File: src/rtl/pipe_pkg.sv
// Shared pipeline-control definitions: controller states, register-index
// width, the bundle of stage-control signals and the load-use test.
package pipe_pkg;

    localparam int unsigned REG_IDX_W = 5;

    typedef logic [REG_IDX_W-1:0] reg_idx_t;

    typedef enum logic [1:0] {
        RUN      = 2'd0,
        MEM_WAIT = 2'd1,
        ERR      = 2'd2
    } state_t;

    // Everything the controller drives into the pipeline in one cycle.
    typedef struct packed {
        logic pc_write;
        logic if_id_write;
        logic id_ex_hold;
        logic ex_mem_hold;
        logic if_id_flush;
        logic id_ex_flush;
        logic ex_mem_flush;
        logic pc_src;
        logic dmem_req;
    } ctrl_t;

    // Free-running pipeline: PC and IF/ID advance, nothing held or flushed.
    localparam ctrl_t CTRL_FREE = '{
        pc_write:     1'b1,
        if_id_write:  1'b1,
        id_ex_hold:   1'b0,
        ex_mem_hold:  1'b0,
        if_id_flush:  1'b0,
        id_ex_flush:  1'b0,
        ex_mem_flush: 1'b0,
        pc_src:       1'b0,
        dmem_req:     1'b0
    };

    // A load in ID/EX whose destination (other than x0) is read by the
    // instruction in ID.
    function automatic logic load_use_hazard(
        input logic     mem_read,
        input reg_idx_t rd,
        input reg_idx_t rs1,
        input reg_idx_t rs2
    );
        return mem_read && (rd != '0) && ((rd == rs1) || (rd == rs2));
    endfunction

endpackage

File: src/rtl/sat_counter.sv
// Up-counter that sticks at all-ones instead of wrapping.
module sat_counter #(
    parameter int unsigned WIDTH = 16
) (
    input  logic             i_clk,
    input  logic             i_rst_n,
    input  logic             i_inc,
    output logic [WIDTH-1:0] o_count
);

    logic [WIDTH-1:0] r_count;

    // Count enabled cycles, holding once the maximum is reached.
    always_ff @(posedge i_clk) begin
        if (!i_rst_n) begin
            r_count <= '0;
        end else if (i_inc && (r_count != '1)) begin
            r_count <= r_count + WIDTH'(1);
        end
    end

    assign o_count = r_count;

endmodule

File: src/rtl/hazard_ctrl.sv
// Pipeline hazard controller: taken-branch flush, data-memory wait stalls
// with timeout, and load-use interlock, plus a stalled-cycle counter.
module hazard_ctrl
    import pipe_pkg::*;
#(
    parameter int unsigned MEM_TIMEOUT = 15,
    parameter int unsigned CNT_W       = 16
) (
    input  logic             clk,
    input  logic             rst_n,
    input  logic [4:0]       id_rs1,
    input  logic [4:0]       id_rs2,
    input  logic [4:0]       id_ex_rd,
    input  logic             id_ex_MemRead,
    input  logic             ex_mem_Branch,
    input  logic             ex_mem_zero,
    input  logic             ex_mem_MemRead,
    input  logic             ex_mem_MemWrite,
    input  logic             dmem_ack,
    output logic             dmem_req,
    output logic             pc_write,
    output logic             if_id_write,
    output logic             id_ex_hold,
    output logic             ex_mem_hold,
    output logic             if_id_flush,
    output logic             id_ex_flush,
    output logic             ex_mem_flush,
    output logic             pc_src,
    output logic             mem_err,
    output logic [CNT_W-1:0] stall_count
);

    localparam int unsigned WAIT_W = (MEM_TIMEOUT < 2) ? 1 : $clog2(MEM_TIMEOUT + 1);

    state_t            r_state;
    state_t            w_state_next;
    logic [WAIT_W-1:0] r_wait;
    logic [WAIT_W-1:0] w_wait_next;
    ctrl_t             w_ctrl;
    logic              w_branch_taken;
    logic              w_mem_op;
    logic              w_load_use;

    assign w_branch_taken = ex_mem_Branch & ex_mem_zero;
    assign w_mem_op       = ex_mem_MemRead | ex_mem_MemWrite;
    assign w_load_use     = load_use_hazard(id_ex_MemRead, id_ex_rd, id_rs1, id_rs2);

    // State and wait-counter registers.
    always_ff @(posedge clk) begin
        if (!rst_n) begin
            r_state <= RUN;
            r_wait  <= '0;
        end else begin
            r_state <= w_state_next;
            r_wait  <= w_wait_next;
        end
    end

    // Next state and stage controls from state plus current inputs,
    // priority branch > memory wait > load-use; reset forces a free pipe.
    always_comb begin
        w_ctrl       = CTRL_FREE;
        w_state_next = r_state;
        w_wait_next  = r_wait;

        unique case (r_state)
            RUN: begin
                if (w_branch_taken) begin
                    w_ctrl.pc_src       = 1'b1;
                    w_ctrl.if_id_flush  = 1'b1;
                    w_ctrl.id_ex_flush  = 1'b1;
                    w_ctrl.ex_mem_flush = 1'b1;
                end else if (w_mem_op) begin
                    w_ctrl.dmem_req = 1'b1;
                    if (!dmem_ack) begin
                        w_ctrl.pc_write    = 1'b0;
                        w_ctrl.if_id_write = 1'b0;
                        w_ctrl.id_ex_hold  = 1'b1;
                        w_ctrl.ex_mem_hold = 1'b1;
                        w_state_next       = MEM_WAIT;
                        w_wait_next        = '0;
                    end
                end else if (w_load_use) begin
                    w_ctrl.pc_write    = 1'b0;
                    w_ctrl.if_id_write = 1'b0;
                    w_ctrl.id_ex_flush = 1'b1;
                end
            end
            MEM_WAIT: begin
                w_ctrl.dmem_req = 1'b1;
                if (dmem_ack) begin
                    w_state_next = RUN;
                end else begin
                    w_ctrl.pc_write    = 1'b0;
                    w_ctrl.if_id_write = 1'b0;
                    w_ctrl.id_ex_hold  = 1'b1;
                    w_ctrl.ex_mem_hold = 1'b1;
                    w_wait_next        = r_wait + WAIT_W'(1);
                    if (w_wait_next == WAIT_W'(MEM_TIMEOUT)) begin
                        w_state_next = ERR;
                    end
                end
            end
            ERR: begin
                w_ctrl.pc_write    = 1'b0;
                w_ctrl.if_id_write = 1'b0;
                w_ctrl.id_ex_hold  = 1'b1;
                w_ctrl.ex_mem_hold = 1'b1;
            end
            default: begin
                w_state_next = RUN;
            end
        endcase

        if (!rst_n) begin
            w_ctrl = CTRL_FREE;
        end
    end

    sat_counter #(
        .WIDTH(CNT_W)
    ) u_stall_cnt (
        .i_clk   (clk),
        .i_rst_n (rst_n),
        .i_inc   (~w_ctrl.pc_write),
        .o_count (stall_count)
    );

    assign dmem_req     = w_ctrl.dmem_req;
    assign pc_write     = w_ctrl.pc_write;
    assign if_id_write  = w_ctrl.if_id_write;
    assign id_ex_hold   = w_ctrl.id_ex_hold;
    assign ex_mem_hold  = w_ctrl.ex_mem_hold;
    assign if_id_flush  = w_ctrl.if_id_flush;
    assign id_ex_flush  = w_ctrl.id_ex_flush;
    assign ex_mem_flush = w_ctrl.ex_mem_flush;
    assign pc_src       = w_ctrl.pc_src;
    assign mem_err      = (r_state == ERR);

endmodule

File: config.mk
export PLATFORM = asap7
export DESIGN_NAME = hazard_ctrl
export DESIGN_NICKNAME = d
export VERILOG_FILES = /design/src/rtl/pipe_pkg.sv /design/src/rtl/sat_counter.sv /design/src/rtl/hazard_ctrl.sv
export SDC_FILE = /design/constraint.sdc
export NUM_CORES = 1
export LEC_CHECK = 0
export ABC_AREA = 1
export BUFFER_PORTS_ARGS = -buffer_cell BUFx2_ASAP7_75t_R
export CORE_ASPECT_RATIO = 1.75
export CORE_MARGIN = 1
export CORE_UTILIZATION = 47
export CORNER = WC
export CTS_CLUSTER_DIAMETER = 5
export CTS_CLUSTER_SIZE = 16
export DETAILED_ROUTE_END_ITERATION = 12
export GPL_ROUTABILITY_DRIVEN = 1
export GPL_TIMING_DRIVEN = 0
export PLACE_DENSITY = 0.75
export SLEW_MARGIN = 5
export SYNTH_ARGS = -nofsm -noshare
export SYNTH_HDL_FRONTEND = slang
export SYNTH_SLANG_ARGS = --single-unit
export TNS_END_PERCENT = 10
File: constraint.sdc
# times in ps, capacitances in fF
create_clock -name clk -period 450 [get_ports clk]
set_input_delay 22.5 -clock clk [delete_from_list [all_inputs] [get_ports clk]]
set_output_delay 22.5 -clock clk [all_outputs]
set_load 0.5 [all_outputs]
# Word level (Yosys, flattened, before mapping)
# Cells that the tools add are included.
[totals]
regBits = 22
input_bits = 23
output_inout_bits = 26
word_cells = 56
[op_classes]
add_sub_neg = 2
n_eq_ne = 11
muxes = 27
n_bitwise = 4
reduce_logical = 9
[op_table]
columns = ["op", "n"]
rows = [
  ["two-way mux 4 bit", 7],
  ["two-way mux 2 bit", 9],
  ["adder 16 x 1 -> 16 bit, second input constant", 1],
  ["inequality test 16 bit, second input constant", 1],
  ["one-hot mux 4 bit (3 select lines)", 1],
  ["== test 5 bit", 2],
  ["AND reduction 5 bit", 2],
  ["two-way mux 9 bit", 1],
  ["inequality test 2 bit, second input constant", 4],
  ["one-hot mux 4 bit (2 select lines)", 1],
  ["two-way mux 1 bit", 6],
  ["one-hot mux 2 bit (3 select lines)", 1],
  ["nonzero test 5 bit", 1],
  ["adder 4 x 1 -> 4 bit, second input constant", 1],
  ["== test 4 bit, second input constant", 1],
  ["logical AND 1 bit", 3],
  ["inequality test 3 bit, second input constant", 1],
  ["== test 2 x 1 -> 1 bit, second input constant", 1],
  ["== test 2 bit, second input constant", 1],
  ["logical NOT 2 bit", 1],
  ["NOT 1 bit", 2],
  ["one-hot mux 1 bit (2 select lines)", 1],
  ["nonzero test 2 bit", 1],
  ["bitwise AND 1 bit", 1],
  ["other kinds (2)", 2],
]

# Depth between registers and ports, before layout
[logic_depth]
depth_word = 10
ltp_mapped = 10
ltp_nobuf = 10

# Cells and area by module
# From an unflattened synthesis, not the netlist that was laid out.
[unflattened]
hier_cells = 252
hier_area_um2 = 29.000
[by_module_without_submodules]
columns = ["module", "n_inst", "cells_each", "area_per_inst_um2", "seq_area_each_um2"]
rows = [
  ["sat_counter", 1, 143, 16.446, 4.666],
  ["hazard_ctrl", 1, 109, 12.553, 1.750],
]

# Worst setup path after synthesis
# Ideal clock, no wire load.
[synth_timing]
kind = "register to register"
startpoint = "register u_stall_cnt.r_count[0] (netlist: u_stall_cnt.o_count[0])"
endpoint = "register u_stall_cnt.r_count[9] (netlist: u_stall_cnt.o_count[9])"
setup_time_ps = 29.8
arrival_ps = 405.9
required_ps = 420.2
setup_slack_ps = 14.2
path_stages_with_launch = 10
n_path_buf = 1
period_less_slack_ps = 435.8
path_cell_list = "DFFHQNx1 > NOR2x2 > NAND2x2 > NOR2x2 > NAND3x2 > NOR2x2 > NAND3x2 > BUFx6f > NAND3x1 > AOI21x1"
[synth_between]
elab_chain_cells = 2
word_cells_on_any_way = 3
cone_classes = "add/sub: 1; eq/ne: 1; reduce/logical: 1"
[synth_rtl]
columns = ["item", "line", "text"]
rows = [
  ["from (decl)", "sat_counter.sv:11", "logic [WIDTH-1:0] r_count;"],
  ["from (signal assigned)", "sat_counter.sv:18", "r_count <= r_count + WIDTH'(1);"],
  ["parallel branches: the longest is 2 deep, another holds adder 16 x 1 -> 16 bit", "--", ""],
]
# Parallel ways; which one is timed is not known.
# A chain may end at the register's enable or synchronous reset.

# Worst setup path in the final report
[layout_timing]
startpoint = "register r_state[1]"
endpoint = "output port pc_write"
[layout_between]
elab_chain_cells = 3
word_cells_on_any_way = 5
cone_classes = "eq/ne: 2; mux: 2; reduce/logical: 1"
[layout_rtl]
columns = ["item", "line", "text"]
rows = [
  ["from (decl)", "hazard_ctrl.sv:35", "state_t r_state;"],
  ["from (signal assigned)", "hazard_ctrl.sv:54", "r_state <= w_state_next;"],
  ["== test 2 bit (tied with other cells)", "hazard_ctrl.sv:66", "unique case (r_state)"],
  ["one-hot mux 4 bit (3 select lines) *", "hazard_ctrl.sv:66", ""],
  ["two-way mux 9 bit *", "hazard_ctrl.sv:115", "if (!rst_n) begin"],
  ["to (decl)", "hazard_ctrl.sv:21", "output logic pc_write,"],
]
# Mark *: on every way between the ends. The rest lies on a longest branch, timed or not.

==> impl_metrics.csv <==
group,metric,value,unit
placement,gp_congestion,0.5233,
clock_tree,numCtsBuffers,3,
global_route,grt_pass1_vias,2036,
synth,ys_async_sr_fraction,0,
worst_setup_path,cp_max_fo,11,
layout,final_cells,369,
route,drt_pass1_iterations,2,
clock_tree,clock_latency,73,ps
layout,postLayoutCellArea,35.20,um^2
worst_setup_path,cpMaxStageDelayCell,"DFFHQNx1",
layout,register_area,6.415,um^2
floorplan,die_y,12.18,um
power_and_ir_drop,powerDensity,2673,nW/um^2
power_and_ir_drop,power.internal,65.12,uW
sta,rsz0062_at_grt,"no",
worst_setup_path,max_stage_delay,101,ps
power_and_ir_drop,power_frac_comb,0.276,
synth,synth_seq_area_share,0.2305,
sta,finClkSkew,8.178,ps
power_and_ir_drop,peakVddDrop,2.242,mV
clock_tree,htreeDepth,1,
global_route,grt_pass1_wl,843,um
synth,yosys.cell_count.top_type,"INVx1",
route,vias,1955,
clock_tree,cts-root-buf,"BUFx2",
layout,syn2layout_area_growth,26.45,%
sta,fin_ws,17.31,ps
layout,antenna_cells,0,
clock_tree,cts_tree,"done",
route,ant_nets,0,
synth,yosys.area.top_type,"DFFHQNx1",
status,status,"finished, final reports clean",
synth,synthTopCellsByArea,"DFFHQNx1, XOR2x2, NAND3x1, AOI21x1, OAI21x1",
layout,multi_input_area,18.66,um^2
floorplan,core_area,57.72,um^2
synth,syn_avg_cell_area,0.1243,um^2
sta,finalMaxSlewViolations,0,
synth,yosysTopAreaCellShare,0.2305,
floorplan,io_pins,49,
placement,port_buffers,48,
synth,yosys_warnings,1,
route,drt-total-wl,496,um
route,wl_per_cell,1.344,um
worst_setup_path,cp_top_family,"flip-flops",
route,drc,0,
synth,syn_inst,224,
sta,min_period,432.7,ps
placement,dp_slack,-21.54,ps
placement,dp_hpwl,409.8,um
clock_tree,clkSlewWorstSetupHoldPaths,65,ps
sta,timing.final.crit_share,0.9615,
floorplan,die_w,7.817,um
synth,synth_seq_cells,22,
worst_setup_path,end_kind,"output pin",
layout,n_fill_cell,320,
synth,synth_nets,247,
power_and_ir_drop,swShare,0.3032,
global_route,grt-ovfl-total,0,
floorplan,initial_utilization,0.4822,
worst_setup_path,critPathBufInv,3,
power_and_ir_drop,p_total,94.08,uW
power_and_ir_drop,pwr-share-clk,0.224,
placement,place_inst,346,
global_route,grt_usage,0.06697,
worst_setup_path,cp.required,428,ps
layout,drive_gt1_frac,0.4407,
worst_setup_path,crit_type,"reg2out",
power_and_ir_drop,seqPwrFrac,0.500,
layout,nNetsFinal,319,
clock_tree,cts_sinks,22,
sta,worstMarginPinSlew,113.6,ps
worst_setup_path,cp_cell_sequence,"AND2x2, OA21x2, OAI21x1, NAND2x2, BUFx6f, BUFx2, BUFx2",
floorplan,dieArea,95.21,um^2
worst_setup_path,cpMostUsedCell,"BUFx2",
min_path,hold_class,"in2reg",
sta,clock.fmax,2.311,GHz
sta,slew_headroom,0.6449,
synth,synthTopCellsByCount,"INVx1, NOR2x1, DFFHQNx1",
layout,final_util,0.6098,
synth,ys.flop_type,"DFFHQNx1",
sta,finalSetupViolations,0,
power_and_ir_drop,switching_power,28.53,uW
clock_tree,cts_buffer_depth,2,
synth,syn_area,27.83,um^2
route,via_per_inst,5.298,
global_route,grt_max_degree,14,
placement,dpl_cell_area,33.49,um^2
route,drtIter0Drc,32,
worst_setup_path,startpoint_type,"register",
sta,hold_viol,0,
job,cap_violations,0,
synth,synthDistinctLibCells,29,
worst_setup_path,crit_arrival,410,ps
floorplan,rows,37,
power_and_ir_drop,cellLeakagePower,434.9,nW
-- flip-flops by register name, indices dropped and copies added, names as in the netlist --
name,flops
r_state,2
r_wait,4
u_stall_cnt.o_count,16
-- kinds of logic after synthesis --
kind of cell	count (synthesis)	synth area share
and+or+nand+nor	84	0.3379
AOI/OAI and AO/OA	49	0.2001
buffers and inverters	46	0.09900
xor gates and xnor gates	23	0.1325
DFF	22	0.2305
-- per-stage QoR --
stage | hold WS (ps) | setup TNS [ps]
after detailed placement | 81.92 | -214.1
after floorplan | 43.73 | 0
final | 12.34 | 0
after CTS | 11.49 | -87.12
after global placement | 81.04 | -150.4
after global routing | 13.87 | 0
-- worst paths after layout --
kind,end,from,depth (start not counted),slack [ps]
setup / recovery,pc_write,r_state[1]$_SDFFE_PN0P_,7,17
hold / removal,r_state[0]$_SDFFE_PN0P_,ex_mem_MemWrite,4,12
setup reg to reg,u_stall_cnt.o_count[14]$_SDFFE_PN0P_,u_stall_cnt.o_count[0]$_SDFFE_PN0P_,9,18
hold reg to reg,u_stall_cnt.o_count[15]$_SDFFE_PN0P_,u_stall_cnt.o_count[15]$_SDFFE_PN0P_,3,101
-- power groups by stage --
| stage | Sequential (mW) | Clock, mW | Combinational [mW] |
|---|---|---|---|
| after floorplan | 0.0491 | 0 | 0.0184 |
| after global placement | 0.0493 | 0 | 0.0249 |
| after detailed placement | 0.0493 | 0 | 0.0251 |
| after CTS | 0.0470 | 0.0212 | 0.0262 |
| after global routing | 0.0471 | 0.0225 | 0.0273 |
| final | 0.0470 | 0.0211 | 0.0260 |
-- metal layers --
metal,wire length (um),GRT usage,share of wire
M5,14,0.02033,0.028
M7,0,0,0
M3,277,0.1613,0.56
M4,44,0.02769,0.089
M6,0,0,0
M2,159,0.1110,0.32
-- tightest hold or removal path: stages --
cell and delay (ps):
BUFx2 25, OAI21x1 26, OR4x1 29, AOI21x1 14
-- cells in the final DEF (no fill, tap or decap) --
master and n:
AND2x2 6, AND3x1 7, AND4x1 2, AO21x1 2
AOI21x1 20, BUFx12f 1, BUFx2 77, BUFx3 1
BUFx6f 2, DFFHQNx1 22, INVx1 31, INVx2 2
INVx3 2, INVx4 1, NAND2x1 14, NAND2x2 2
NAND3x1 18, NAND3x2 2, NOR2x1 25, NOR2x2 3
OA211x2 1, OA21x2 6, OAI21x1 20, OR2x2 1
OR3x1 3, OR4x1 1, XNOR2x2 4, XOR2x2 19
-- area by class of cell --
cell class | count | share of cell area
Buffer | 11 | 0.03273
Sequential cell | 22 | 0.1823
Tap cell | 74 | 0.06131
Multi-Input combinational cell | 156 | 0.5302
Timing Repair Buffer | 67 | 0.1388
Clock inverter | 1 | 0.002071
Clock buffer | 3 | 0.006214
Inverter | 35 | 0.04640
-- repair_timing --
action,in CTS,in global routing
setup buffers,5,13
pin swaps,2,2
hold endpoints to repair,1,0
gates resized for setup,1,0
setup endpoints to repair,13,11
hold buffers,1,0
No activity file was read; power rests on OpenSTA's default activity.
